`config.mk`:
```
export PLATFORM = ihp-sg13g2
export DESIGN_NAME = fb_scanout
export DESIGN_NICKNAME = d
export VERILOG_FILES = /design/src/rtl/fb_pkg.sv /design/src/rtl/fb_palette_lut.sv /design/src/rtl/fb_scanout.sv
export SDC_FILE = /design/constraint.sdc
export NUM_CORES = 1
export LEC_CHECK = 0
export BUFFER_PORTS_ARGS = -buffer_cell sg13g2_buf_2
export CAP_MARGIN = 20
export CORE_UTILIZATION = 40
export DETAILED_ROUTE_END_ITERATION = 7
export PLACE_DENSITY_LB_ADDON = 0.08
export SYNTH_ARGS = -nofsm -noshare
export SYNTH_HDL_FRONTEND = slang
export SYNTH_SLANG_ARGS = --single-unit
```
`constraint.sdc`:
```
create_clock -name clk -period 2.9 [get_ports clk]
set_input_delay 0 -clock clk [delete_from_list [all_inputs] [get_ports clk]]
set_output_delay 0 -clock clk [all_outputs]
set_load 0.03 [all_outputs]
```
`src/rtl/fb_pkg.sv`:
```
// Shared types and constants for the 2-bpp frame buffer scanout path.
package fb_pkg;

    localparam int FB_AW = 13;

    typedef logic [23:0] rgb_t;

    typedef enum logic [1:0] {
        WAIT_FRAME,
        BLANK,
        ACTIVE
    } state_t;

    // Entry 0 of every palette is never shown: index 0 always resolves to the background.
    localparam rgb_t PALETTE [4][4] = '{
        '{24'h000000, 24'h555555, 24'hAAAAAA, 24'hFFFFFF},
        '{24'h000000, 24'hFF0000, 24'h00FF00, 24'h0000FF},
        '{24'h000000, 24'h00FFFF, 24'hFF00FF, 24'hFFFF00},
        '{24'h000000, 24'h804000, 24'h408000, 24'h004080}
    };

endpackage

```
`src/rtl/fb_palette_lut.sv`:
```
// Stage-2 colour resolve: frame buffer index -> registered 24-bit RGB.
// Optional half-intensity grid overlay when FB_SCANOUT_GRID_EN is defined.
module fb_palette_lut
    import fb_pkg::*;
(
    input  logic        clk,
    input  logic        rst_n,
    input  logic        vld,
    input  logic        in_img,
    input  logic [1:0]  index,
    input  logic [1:0]  pal,
    input  logic [23:0] bgcolour,
`ifdef FB_SCANOUT_GRID_EN
    input  logic        grid,
`endif
    output logic [23:0] rgb
);

`ifdef FB_SCANOUT_GRID_EN
    function automatic rgb_t half_rgb(input rgb_t c);
        return {1'b0, c[23:17], 1'b0, c[15:9], 1'b0, c[7:1]};
    endfunction
`endif

    rgb_t colour;

    always_comb begin
        colour = bgcolour;
        if (in_img && index != 2'd0)
            colour = PALETTE[pal][index];
`ifdef FB_SCANOUT_GRID_EN
        if (in_img && grid)
            colour = half_rgb(colour);
`endif
    end

    always_ff @(posedge clk or negedge rst_n) begin
        if (!rst_n)
            rgb <= '0;
        else
            rgb <= vld ? colour : '0;
    end

endmodule

```
`src/rtl/fb_scanout.sv`:
```
// Frame buffer scanout: timing strobes -> read address -> palette RGB, 3-cycle latency.
// Optional pixel grid overlay is built when FB_SCANOUT_GRID_EN is defined.
module fb_scanout
    import fb_pkg::*;
#(
    parameter int IMG_W      = 80,
    parameter int IMG_H      = 60,
    parameter int SCALE_LOG2 = 3
) (
    input  logic        clk,
    input  logic        rst_n,
    input  logic        de_in,
    input  logic        hs_in,
    input  logic        vs_in,
    input  logic [1:0]  palette,
    input  logic [23:0] bgcolour,
    input  logic [1:0]  fb_data,
    output logic [12:0] fb_addr,
    output logic [23:0] rgb,
    output logic        de_out,
    output logic        hs_out,
    output logic        vs_out
);

    localparam int                CW        = 11;
    localparam logic [CW-1:0]     CNT_MAX   = '1;
    localparam logic [CW-1:0]     IMG_W_C   = CW'(IMG_W);
    localparam logic [CW-1:0]     IMG_H_C   = CW'(IMG_H);
    localparam logic [FB_AW-1:0]  LINE_STEP = FB_AW'(IMG_W);

    function automatic logic [CW-1:0] sat_inc(input logic [CW-1:0] v);
        return (v == CNT_MAX) ? v : v + 1'b1;
    endfunction

    state_t           state;
    logic [CW-1:0]    sx, sy;
    logic [FB_AW-1:0] line_base;
    logic             de_prev, vs_prev;
    logic [1:0]       pal_lat;
    logic [23:0]      bg_lat;

    logic             vs_rise, de_rise, de_fall, pix, in_img, row_adv;
    logic [CW-1:0]    img_x, img_y, sy_inc;

    logic             vld_p0, vld_p1;
    logic             in_img_p0, in_img_p1;
    logic             de_p0, de_p1, de_p2;
    logic             hs_p0, hs_p1, hs_p2;
    logic             vs_p0, vs_p1, vs_p2;
`ifdef FB_SCANOUT_GRID_EN
    logic             grid_p0, grid_p1;
`endif

    // A pixel is live on every ACTIVE cycle and on the DE rising cycle itself, so the
    // first column of a line gets sx = 0 and stays aligned with the delayed strobes.
    always_comb begin
        vs_rise = vs_in & ~vs_prev;
        de_rise = de_in & ~de_prev;
        de_fall = ~de_in & de_prev;
        pix     = de_in & ~vs_rise & ((state == ACTIVE) | ((state == BLANK) & de_rise));
        img_x   = sx >> SCALE_LOG2;
        img_y   = sy >> SCALE_LOG2;
        in_img  = (img_x < IMG_W_C) && (img_y < IMG_H_C);
        sy_inc  = sat_inc(sy);
        row_adv = (sy_inc != sy) && (sy_inc[SCALE_LOG2-1:0] == '0) &&
                  ((sy_inc >> SCALE_LOG2) < IMG_H_C);
    end

    // Stage 0: FSM, counters, line base and the registered read address.
    always_ff @(posedge clk or negedge rst_n) begin
        if (!rst_n) begin
            state     <= WAIT_FRAME;
            sx        <= '0;
            sy        <= '0;
            line_base <= '0;
            de_prev   <= 1'b0;
            vs_prev   <= 1'b0;
            fb_addr   <= '0;
            vld_p0    <= 1'b0;
            vld_p1    <= 1'b0;
            {de_p0, de_p1, de_p2} <= '0;
            {hs_p0, hs_p1, hs_p2} <= '0;
            {vs_p0, vs_p1, vs_p2} <= '0;
        end else begin
            de_prev <= de_in;
            vs_prev <= vs_in;
            {de_p0, de_p1, de_p2} <= {de_in, de_p0, de_p1};
            {hs_p0, hs_p1, hs_p2} <= {hs_in, hs_p0, hs_p1};
            {vs_p0, vs_p1, vs_p2} <= {vs_in, vs_p0, vs_p1};
            vld_p0 <= pix;
            vld_p1 <= vld_p0;
            if (pix && in_img)
                fb_addr <= line_base + FB_AW'(img_x);
            if (vs_rise) begin
                state     <= BLANK;
                sx        <= '0;
                sy        <= '0;
                line_base <= '0;
            end else begin
                case (state)
                    BLANK:   if (de_rise) state <= ACTIVE;
                    ACTIVE:  if (de_fall) state <= BLANK;
                    default: ;
                endcase
                if (pix)
                    sx <= sat_inc(sx);
                if (de_fall && state == ACTIVE) begin
                    sx <= '0;
                    sy <= sy_inc;
                    if (row_adv)
                        line_base <= line_base + LINE_STEP;
                end
            end
        end
    end

    // Stage 1: frame buffer read in flight; carry pixel attributes alongside it.
    always_ff @(posedge clk) begin
        in_img_p0 <= in_img;
        in_img_p1 <= in_img_p0;
        if (vs_rise) begin
            pal_lat <= palette;
            bg_lat  <= bgcolour;
        end
`ifdef FB_SCANOUT_GRID_EN
        grid_p0 <= (sx[SCALE_LOG2-1:0] == '0) || (sy[SCALE_LOG2-1:0] == '0);
        grid_p1 <= grid_p0;
`endif
    end

    // Stage 2: registered colour resolve.
    fb_palette_lut u_lut (
        .clk      (clk),
        .rst_n    (rst_n),
        .vld      (vld_p1),
        .in_img   (in_img_p1),
        .index    (fb_data),
        .pal      (pal_lat),
        .bgcolour (bg_lat),
`ifdef FB_SCANOUT_GRID_EN
        .grid     (grid_p1),
`endif
        .rgb      (rgb)
    );

    assign de_out = de_p2;
    assign hs_out = hs_p2;
    assign vs_out = vs_p2;

endmodule

```
Yosys cells after proc, flatten, opt, wreduce, memory -nomap -nowiden:

Cells that the tools add are included.

* muxes and demuxes: 22
* magnitude comparators: 5
* eq/ne operators: 8
* $add $sub $neg: 4
* bitwise logic cells: 13
* reduce and logical (&&, ||, !) cells: 15

Operators by type and width (number)
* binary-select mux 96 bit (select 2 bit): 1
* two-way mux 96 bit: 2
* two-way mux 24 bit: 4
* two-way mux 11 bit: 7
* binary-select mux 24 bit (select 2 bit): 1
* two-way mux 13 bit: 3
* adder 11 x 1 -> 11 bit (second input constant): 2
* equality test 11 bit (second input constant): 2
* < comparator 8 x 6 -> 1 bit (second input constant): 2
* adder 13 x 7 -> 13 bit (second input constant): 1
* adder 13 x 8 -> 13 bit: 1
* inequality test 11 bit: 1
* < comparator 8 x 7 -> 1 bit (second input constant): 1
* AND 1 bit: 6
* greater-or-equal comparator 3 bit (second input constant): 2
* logical AND 1 bit: 6
* two-way mux 2 bit: 3
* inequality test 3 bit (second input constant): 2
* inverter 2 -> 3 bit: 2
* nonzero test 2 bit: 3
* nonzero test 3 bit: 2
* inverter 1 bit: 4
* case mux 2 bit (2 select lines): 1
* AND reduction 2 bit: 2
* 6 further kinds: 6

* register bits: 113
* logic and storage cells: 88
* output and inout bits: 40
* input bits: 33

Longest topological paths before layout:

Gate-level depths: netlist (run 1).

* depth after elaboration: 9
* gate-level depth with buffers: 9
* depth with buffers taken out: 5

Modules after synthesis:

Synthesis (run 1) repeated with hierarchy kept, for this count alone.

* cell total of the unflattened synthesis: 539
* area, all modules: 10027.5 um2

Modules (own cells, without submodules)
* fb_scanout: instances 1, cells each 428, area each 7957.5 um2, sequential area each 4164.0 um2
* fb_palette_lut: instances 1, cells each 111, area each 2070.0 um2, sequential area each 1175.7 um2

Worst setup path after synthesis (run 1):

OpenSTA, ideal clock, no wires.

* kind: register to register
* start: reg sy[0]
* end: reg line_base[11]
* path buffers: 2
* data required time: 2.778 ns
* arrival time: 0.972 ns
* setup time: 0.122 ns
* cell stages (with the launch flop): 8
* clock period less this slack: 1.094 ns
* setup slack: 1.806 ns
* cell sequence: dfrbpq_1 buf_8 nand3_1 nor4_2 o21ai_1 buf_8 nor3_1 mux2_1

* longest elaborated chain between the ends: 7
* elaborated cells on any way between the ends: 10
* classes of those cells: add/sub: 1; order compare: 1; eq/ne: 2; mux: 1; reduce/logical: 5

RTL lines
* from (decl): RTL line fb_scanout.sv:36 `logic [CW-1:0] sx, sy;`
* from (signal assigned): RTL line fb_scanout.sv:109 `sy <= sy_inc;`
* parallel branches: the longest is 4 deep, another holds adder 11 x 1 -> 11 bit
* logical AND 1 bit *: RTL line fb_scanout.sv:65 `row_adv = (sy_inc != sy) && (sy_inc[SCALE_LOG2-1:0] == '0) &&`
* nonzero test 2 bit (no source line) *
* AND reduction 2 bit (no source line) *
* to (signal assigned): RTL line fb_scanout.sv:111 `line_base <= line_base + LINE_STEP;`
* to (decl): RTL line fb_scanout.sv:37 `logic [FB_AW-1:0] line_base;`

Mark *: on every way between the ends.
A chain may end at the register's enable or synchronous reset.

==> results of run 1 <==
==> worst register-to-register path: cells and delay by family (launching register included) <==
family | cells | stage delay [ps]
buf+inv | 4 | 770
simple gates | 2 | 310
flops | 1 | 180
compound gates | 1 | 50
==> layout by cell type (no fill, tap or decap), types with 7 or more instances in the layout <==
| master | count |
|---|---|
| inv_1 | 29 |
| nand4_1 | 14 |
| nor4_1 | 7 |
| buf_1 | 38 |
| dfrbpq_1 | 109 |
| mux2_1 | 27 |
| xnor2_1 | 14 |
| o21ai_1 | 47 |
| nand2b_1 | 11 |
| buf_2 | 72 |
| buf_16 | 16 |
| nor2_1 | 50 |
| nand3_1 | 17 |
| tiehi | 28 |
| nor3_1 | 17 |
| dlygate4sd3_1 | 31 |
| nor2b_1 | 9 |
| nand2_1 | 42 |
| a21oi_1 | 44 |
==> cell type report <==
cell class	instances	share of cell area, %
clock buffer	17	6.65
timing repair buffer	141	12.7
tie	28	1.80
sequential	109	47.4
inverter	26	1.26
multi-input combinational	337	30.0
clock inverter	3	0.145
==> routing by layer <==
layer   GRT usage (%)  up-vias  wire, um
Metal2           15.8     1747      8750
Metal3           9.87       31      7060
Metal5              0        -         0
Metal1              -     2092         -
Metal4              0        0       149
==> power by group through the flow <==
stage	clock (W)	sequential [W]	combinational, W
2_1_floorplan	0	0.00232	0.000200
3_3_place_gp	0	0.00228	0.000360
3_5_place_dp	0	0.00228	0.000360
6_report	0.00124	0.00226	0.000381
5_1_grt	0.00132	0.00228	0.000424
4_1_cts	0.00127	0.00226	0.000388
==> stage by stage <==
step | util (%) | std cells
2_1_floorplan | - | 538
3_3_place_gp | 44.7 | 610
3_5_place_dp | 44.7 | 610
4_1_cts | 50.4 | 661
5_1_grt | 50.4 | 661
6_report | 50.4 | 661
==> how the worst max path moves through the flow <==
stage,startpoint,to,slack (ps),cells after the start
6_report,vs_p0,bg_lat[8],1460,7
3_3_place_gp,state[1],fb_addr[12],1470,7
3_5_place_dp,vs_p0,bg_lat[12],1450,7
5_1_grt,vs_p0,bg_lat[21],1290,7
4_1_cts,vs_p0,bg_lat[12],1430,7
2_1_floorplan,sy[0],line_base[11],1810,7
==> cells by family after synthesis <==
kind of cell	count (synthesis)	share of synthesized area [%]
buffers and inverters	64	5.48
AOI/OAI and AO/OA	102	10.4
muxes	27	5.30
DFF	109	57.8
xor gates and xnor gates	14	2.20
and+or+nand+nor	194	18.7
other	1	0.0786
==> flip-flops by register name (all words and copies together) (netlist names), 2 cells and up <==
register,count
u_lut.rgb,24
state,2
bg_lat,24
line_base,9
sx,11
fb_addr,13
pal_lat,2
sy,11
==> impl_results.md, run 1 <==
* Status: finished, violations left
* Failing checks: fanout limit
* Post-route cell area at 11300 sq um
* Final wirelength at 16.0 mm
* Critical Path Sink Type: flop
* Crit path cell chain: nor2b_1 > buf_1 > buf_1 > buf_1 > buf_1 > nand2_1 > o21ai_1
* Switch share at 17.7%
* Hold_buf cts at 31
* Place WS at 1450 ps
* Diodes inserted at 0
* Grt ovf at 0
* Die Width at 187 um
* Hold Crit Endpoint: u_lut.rgb[9]
* YS warnings at 1
* Max Fclk at 693 MHz
* Total GRT Usage at 6.27%
* Max-cap violation count at 0
* Post-CTS Setup Inserts at 0
* Internal reg-to-reg setup slack at 1460 ps
* Routed vias/inst at 5.85
* Most common cell in the netlist: dfrbpq_1
* Worst path slowest cell: nor2b_1
* Vias in the first global route at 4028
* First-pass GRT wire length at 25.3 mm
* Final setup vio count at 0
* Tightest Pin Transition at 414 ps
* Clock Latency Late Sink at 300 ps
* Setup ws final at 1460 ps
* Slew Limit Fails at 0
* Max-fanout violation count at 1
* Hold Startpoint: fb_data[0]
* FF-to-FF path depth at 7
* Synth area leader: dfrbpq_1
* Clock root buffer: buf_8
* Power Density at 345 nW/um^2
* Skew final at 4.75 ps
* Synth area leaders: dfrbpq_1 (58%), mux2_1 (5.3%), o21ai_1 (4.6%), a21oi_1 (4.3%), nor2_1 (3.9%)
* Tap Cells at 0
* Fin crit period at 1440 ps
* Most common cell on crit path: buf_1
* Post-synthesis sequential area ratio at 57.8%
* Vias at 3870
* First-pass DRT Iterations at 4
* Arr. time, crit path at 1610 ps
* Period utilisation layout at 49.7%
* Clk pwr share at 32.0%
* CP Launch Type: flop
* Clk buf depth at 2
* Core ar. at 22400 sq um
* Reg2reg end: bg_lat[8]
* Layout fillers at 1270
* HP Class: input pin to flop
* IO Count at 73
* Number of synthesized register bits at 109
* Mapped Area at 9240 sq um
* Synthesized area per cell at 18.1 sq um
* Antenna Nets Post-Route at 0
* Crit path buffers/inverters at 4
* Final Hold Slack at 47.9 ps
* Post-synth cell types at 33
* Layout cell share with drive strength beyond 1 at 14.7%
* Area occupied by multi-input gates at 3390 sq um
* Post-Syn Instances at 511
* CP top delay family: buffers and inverters
* CP max stage delay at 230 ps
* Design Power at 0.00389 W
* CP Max Fanout at 8
* Die Y at 187 um
* Comb power frac at 9.8%
* Gpl congestion at 0.454
* Crit Path Class: flop to flop
* CTS clk-pin slew, worst paths at 30 ps
* PostCTS Resize Cnt at 0
* RSZ-0062 raised after global routing: no
* H-tree levels at 4
* Dpl cell area at 10000 sq um
* TritonCTS buffer count at 17
* Max IR drop VDD at 2.73 mV
* Worst hold stages at 4
* Internal power at 0.00320 W
* Worst relative slew slack at 83.5%
* TritonCTS clock tree: built
* Top_reg_cell synth: dfrbpq_1
* Lkg Pwr at 761 nW
* Flip-flop and latch area at 5340 sq um
* Switching power at 0.000689 W
* Share of the synthesized area in the top cell type at 57.8%
* FF-to-FF Start: vs_p0
* Flop pwr share at 58.2%
* Iteration-0 DRC Markers at 175
* Rows at 39
* Area growth syn-to-layout at 22.0%
* Post-DP HPWL at 12.0 mm
* Fin. Hold Viols at 0
* Initial Utilization at 41.3%
* Port Buffer Count at 72
* # clock sinks at 109
* Final setup TNS at 0 ps
* Largest net degree at the start of global routing at 17
* Die area at 35000 sq um
* DRC viols at 0
* Number of antenna violations at the first check in global routing at 0
* NumNets Final at 693
* Post-DR wirelength/cell at 24.2 um
* Commonest cells post-synth: dfrbpq_1 (109), nor2_1 (50), o21ai_1 (47)
* WP data required at 3060 ps
(Power assumes the default switching activity.)
==> inputs of run 2 (changes only) <==
--- a/config.mk
+++ b/config.mk
@@ -5,6 +5,7 @@
 export SDC_FILE = /design/constraint.sdc
 export NUM_CORES = 1
 export LEC_CHECK = 0
+export ABC_AREA = 1
 export BUFFER_PORTS_ARGS = -buffer_cell sg13g2_buf_2
 export CAP_MARGIN = 20
 export CORE_UTILIZATION = 40
==> constraint.sdc (replaced) <==
create_clock -name clk -period 1.35 [get_ports clk]
set_input_delay 0 -clock clk [delete_from_list [all_inputs] [get_ports clk]]
set_output_delay 0 -clock clk [all_outputs]
set_load 0.03 [all_outputs]
==> run 2 against run 1 <==
Effect of this change: the flow still finishes with violations (fanout limit); clock power is 120% higher; cell area is 3.3% higher; non-clock buffer count up 46; sequential power rose by 120%; utilization up 2.5 points; die area is 2.2% lower; combinational power increased by 120%; worst setup slack lost 1400 ps; via count increased by 2.8%; maximum frequency increased by 9.9%.
==> impl_results.md, run 2 <==
* Clk pwr share at 32.1%
* Crit Path Class: flop to flop
* Period utilisation layout at 97.2%
* Final wirelength at 15.7 mm
* Synth area leader: dfrbpq_1
* First-pass GRT wire length at 24.9 mm
* Post-synth cell types at 28
* Slew Limit Fails at 0
* Switch share at 17.6%
* Area growth syn-to-layout at 29.6%
* Final Hold Slack at 162 ps
* Tightest Pin Transition at 261 ps
* Port Buffer Count at 72
* Initial Utilization at 40.8%
* Layout fillers at 1227
* NumNets Final at 763
* Setup ws final at 37.4 ps
* Switching power at 0.00148 W
* TritonCTS buffer count at 17
* Gpl congestion at 0.453
* Share of the synthesized area in the top cell type at 59.4%
* Die Y at 185 um
* Post-DP HPWL at 11.9 mm
* Most frequent cells in the layout: dfrbpq_1 (104), nand2_1 (82), buf_2 (81), buf_1 (73), inv_1 (54)
* Dpl cell area at 10200 sq um
* # clock sinks at 109
* Commonest non-fill, non-tap cell in the layout: dfrbpq_1
* Crit path to: line_base[10]
* Comb power frac at 9.9%
* Clock Latency Late Sink at 300 ps
* DRC viols at 0
* Post-DR wirelength/cell at 21.5 um
* Internal reg-to-reg setup slack at 40 ps
* Die Width at 185 um
* Vias at 3978
* Diodes inserted at 0
* Clock root buffer: buf_8
* CP startpoint: sy[1]
* CP Launch Type: flop
* Routed vias/inst at 5.44
* Vias in the first global route at 4200
* Internal power at 0.00689 W
* CTS clk-pin slew, worst paths at 30 ps
* Fin. Hold Viols at 0
* Commonest cells post-synth: dfrbpq_1 (109), nand2_1 (90), inv_1 (52)
* Clk buf depth at 2
* Arr. time, crit path at 1500 ps
* Reg2reg end: line_base[10]
* Rows at 39
* Synthesized area per cell at 17.4 sq um
* WP data required at 1530 ps
* CP Max Fanout at 8
* Mapped Area at 8990 sq um
* Number of antenna violations at the first check in global routing at 0
* Die area at 34200 sq um
* TritonCTS clock tree: built
* Skew final at 4.60 ps
* Max-fanout violation count at 1
* Post-route cell area at 11600 sq um
* Flop pwr share at 58.0%
* First-pass DRT Iterations at 4
* RSZ-0062 raised after global routing: yes
* Tap Cells at 0
* Synth area leaders: dfrbpq_1 (59%), nand2_1 (7.3%), mux2_1 (5.5%), a21oi_1 (4.3%), o21ai_1 (3.3%)
* H-tree levels at 4
* Max Fclk at 762 MHz
* IO Count at 73
* Most common cell in the netlist: dfrbpq_1
* Critical Path Sink Type: flop
* Grt ovf at 0
* Final setup vio count at 0
* Flip-flop and latch area at 5350 sq um
* Iteration-0 DRC Markers at 103
* Post-synthesis sequential area ratio at 59.4%
* Core ar. at 22000 sq um
* FF-to-FF path depth at 12
* Number of synthesized register bits at 109
* Top_reg_cell synth: dfrbpq_1
* FF-to-FF Start: sy[1]
* Place WS at -17.8 ps
* Final setup TNS at 0 ps
* Top flop regs: bg_lat: 24 flops, u_lut.rgb: 24 flops, fb_addr: 13 flops
* Metal2 wire length at 8.59 mm
* Largest net degree at the start of global routing at 17
* Total GRT Usage at 6.35%
* Failing checks: fanout limit
* Max IR drop VDD at 13.2 mV
* HP Class: input pin to flop
* Area occupied by multi-input gates at 3240 sq um
* Routed wl Metal4 at 223 um
* Power Density at 719 nW/um^2
* Status: finished, violations left
* Post-Syn Instances at 516
* Wire length on Metal3 at 6.93 mm
* Lkg Pwr at 722 nW
* YS warnings at 1
* Fin util at 52.9%
* Layout cell share with drive strength beyond 1 at 17.8%
* Worst relative slew slack at 89.6%
* Max-cap violation count at 0
* Antenna Nets Post-Route at 0
* Fin crit period at 1310 ps
## run 2: power by group through the flow
stage	logic (W)	registers, W	clock network (W)
after detailed placement	0.000752	0.00490	0
final	0.000824	0.00486	0.00269
after global placement	0.000749	0.00489	0
after global routing	0.000911	0.00488	0.00285
after CTS	0.000815	0.00486	0.00274
after floorplan	0.000341	0.00501	0
## run 2: worst min-delay path by stage
stage / from / to / slack [ps] / depth (start not counted)
5_1_grt: hs_in / hs_p0 / 140 / 2
2_1_floorplan: de_in / de_p0 / 30 / 0
3_5_place_dp: hs_in / hs_p0 / 90 / 1
4_1_cts: hs_in / hs_p0 / 140 / 2
6_report: hs_in / hs_p0 / 160 / 2
3_3_place_gp: hs_in / hs_p0 / 90 / 1
## run 2: cells by family (layout without fill, tap and decap cells)
kind of cell / after synthesis / after routing / share of synthesized area (%)
simple gates: 215 / 215 / 19.8
flops: 109 / 109 / 59.4
compound gates: 83 / 83 / 8.72
buf+inv: 71 / 259 / 4.91
mux: 27 / 27 / 5.45
xor+xnor: 10 / 10 / 1.62
other cells: 1 / 28 / 0.0808
## run 2: per-layer routing
metal	global-route usage [%]	vias to the layer above	part of all wire [%]
Metal1	-	2198	-
Metal2	15.4	1731	55
Metal3	10.5	49	44
Metal4	0	0	1.4
Metal5	0	-	0
## run 2: through the flow
step,instances,power [W]
6_report,731,0.00837
4_1_cts,717,0.00842
5_1_grt,731,0.00864
3_5_place_dp,663,0.00565
2_1_floorplan,543,0.00535
3_3_place_gp,663,0.00564
## run 2: layout make-up
type	count	area share [%]
inverter	52	2.45
sequential	109	45.9
tie	28	1.75
multi-input combinational	335	27.8
timing repair buffer	187	15.5
clock buffer	17	6.44
clock inverter	3	0.140
## run 2: worst max-delay path, stage by stage (launching register included)
cell      delay (ps)
dfrbpq_2         190
nand2_2           60
nor3_2           130
nand3_1          150
buf_1            110
buf_1             70
buf_1             60
nand4_1           60
inv_1             70
nand2_2          100
nand2_2          110
nand2_1           50
nand2_1           50
## run 2: timing repair
item,CTS,global route
endpoints found under the setup margin,5,20
hold buffers,32,0
pin swaps,0,11
resized for setup,0,19
hold endpoints to repair,35,0
setup buffers,2,15
==> inputs of run 3 (changes only) <==
--- a/config.mk
+++ b/config.mk
@@ -6,7 +6,7 @@
 export NUM_CORES = 1
 export LEC_CHECK = 0
 export ABC_AREA = 1
-export BUFFER_PORTS_ARGS = -buffer_cell sg13g2_buf_2
+export BUFFER_PORTS_ARGS = -buffer_cell sg13g2_buf_4
 export CAP_MARGIN = 20
 export CORE_UTILIZATION = 40
 export DETAILED_ROUTE_END_ITERATION = 7
==> constraint.sdc (replaced) <==
create_clock -name clk -period 1.28 [get_ports clk]
set_input_delay 0 -clock clk [delete_from_list [all_inputs] [get_ports clk]]
set_output_delay 0 -clock clk [all_outputs]
set_load 0.03 [all_outputs]
==> run 3 against run 2 <==
Effect of this change: the flow finishes with violations (fanout limit, setup timing); maximum frequency fell by 1.9%; sequential share of layout area down 2.7 points; critical path depth unchanged; power is 8.2% higher; first-iteration DRC count up 55%; worst setup slack lost 95 ps.
==> impl_results.md, run 3 (synthesized netlist as in run 2, its figures left out) <==
* Status: finished, violations left
* Failing checks: fanout limit, setup timing
* Top flop regs: bg_lat: 24 flops, u_lut.rgb: 24 flops, fb_addr: 13 flops
* Setup ws final at -58.0 ps
* First-pass GRT wire length at 25.9 mm
* IO Count at 73
* Fin. Hold Viols at 0
* CP Launch Type: flop
* Layout cell share with drive strength beyond 1 at 19.1%
* Vias at 4016
* Final Hold Slack at 168 ps
* Period utilisation layout at 105%
* HP Class: input pin to flop
* Fin util at 56.2%
* Iteration-0 DRC Markers at 160
* Post-Layout Cell Count at 765
* DRC viols at 0
* Max-fanout violation count at 1
* H-tree levels at 4
* Slew Limit Fails at 0
* Worst relative slew slack at 90.3%
* Fin crit period at 1340 ps
* Grt ovf at 0
* Crit path cell chain: nand2_2 > nor3_2 > nand3_1 > nor2_2 > a21oi_2 > nor2_2 > nand2_2 > buf_1 > buf_8 > nand3_1 > nand2_1 > nor2b_1
* Port Buffer Count at 72
* Arr. time, crit path at 1510 ps
* CTS clk-pin slew, worst paths at 30 ps
* Skew final at 8.75 ps
* Clk buf depth at 2
* Crit Path Class: flop to flop
* Number of antenna violations at the first check in global routing at 0
* # clock sinks at 109
* Post-DP HPWL at 12.3 mm
* Critical Path Sink Type: flop
* NumNets Final at 785
* Tightest Pin Transition at 243 ps
* Commonest non-fill, non-tap cell in the layout: dfrbpq_1
* Worst path slowest cell: dfrbpq_2
* Final setup vio count at 9
* Power Density at 733 nW/um^2
* Rows at 39
* Clock Latency Late Sink at 300 ps
* Die Width at 185 um
* Vias in the first global route at 4212
* Core ar. at 22000 sq um
* TritonCTS buffer count at 17
* Final wirelength at 16.0 mm
* Die Y at 185 um
* First-pass DRT Iterations at 6
* Initial Utilization at 40.8%
* Clock root buffer: buf_8
* CP Max Fanout at 5
* Lkg Pwr at 686 nW
* Tap Cells at 0
* Area growth syn-to-layout at 37.6%
* Routed vias/inst at 5.25
* Max Fclk at 747 MHz
* WP data required at 1450 ps
* Placed insts at 684
* Antenna Nets Post-Route at 0
* Gpl congestion at 0.456
* Total GRT Usage at 6.59%
* Max-cap violation count at 0
* Max IR drop VDD at 8.66 mV
* CP max stage delay at 200 ps
* Final setup TNS at -279 ps
* Layout fillers at 1199
* Die area at 34200 sq um
* Design Power at 0.00906 W
* TritonCTS clock tree: built
* Most frequent cells in the layout: dfrbpq_1 (104), buf_1 (99), nand2_1 (78), buf_4 (73), inv_1 (53)
* Largest net degree at the start of global routing at 17
* RSZ-0062 raised after global routing: yes
* Post-DR wirelength/cell at 21.0 um
* Diodes inserted at 0
-- run 3: layout make-up --
class / count / area, sq um / share of cell area (%)
flip-flops and latches: 109 / 5350 / 43.3
clock inverters: 3 / 16.3 / 0.132
clock buffers: 29 / 836 / 6.77
tie cells: 28 / 203 / 1.64
inverters: 52 / 287 / 2.32
repair buffers: 209 / 2400 / 19.4
multi-input cells: 335 / 3270 / 26.5
-- run 3: path summary, 6_finish.rpt --
check / from / to / slack, ps / cells past startpoint
max in group asynchronous: rst_n / u_lut.rgb[19] / 530 / 4
hold reg to reg: de_p1 / de_out / 190 / 0
setup reg to reg: sy[0] / line_base[8] / -60 / 12
hold / removal: hs_in / hs_p0 / 170 / 2
min in group asynchronous: rst_n / fb_addr[8] / 290 / 2
setup / recovery: sy[0] / line_base[8] / -60 / 12
-- run 3: timing repair --
item,in CTS,in global routing
hold buffers,32,0
pin swaps,3,15
endpoints found under the setup margin,6,28
resized for setup,0,24
endpoints found under the hold margin,35,0
setup buffers,1,16
-- run 3: per-stage QoR --
stage	setup WS, ps	area (sq um)
2_1_floorplan	-45.8	9200
3_3_place_gp	44.0	10800
3_5_place_dp	-11.9	10800
4_1_cts	2.64	12100
5_1_grt	-194	12400
6_report	-58.0	12400
-- run 3: worst max-delay path, delay by kind of cell (launching register included) --
kind / cells / cell delay, ps
simple gates: 9 / 790
flops: 1 / 200
compound gates: 1 / 70
buf+inv: 2 / 170
-- run 3: layer usage --
layer	vias to the layer above	global-route usage (%)	wire length, um
Metal1	2250	-	-
Metal5	-	0	0
Metal3	40	10.4	6860
Metal2	1726	16.6	9030
Metal4	0	0	153
-- run 3: report_power, final --
part | switching, W | internal, W
combinational | 0.000507 | 0.000468
sequential | 0.000114 | 0.00502
clock | 0.000965 | 0.00198
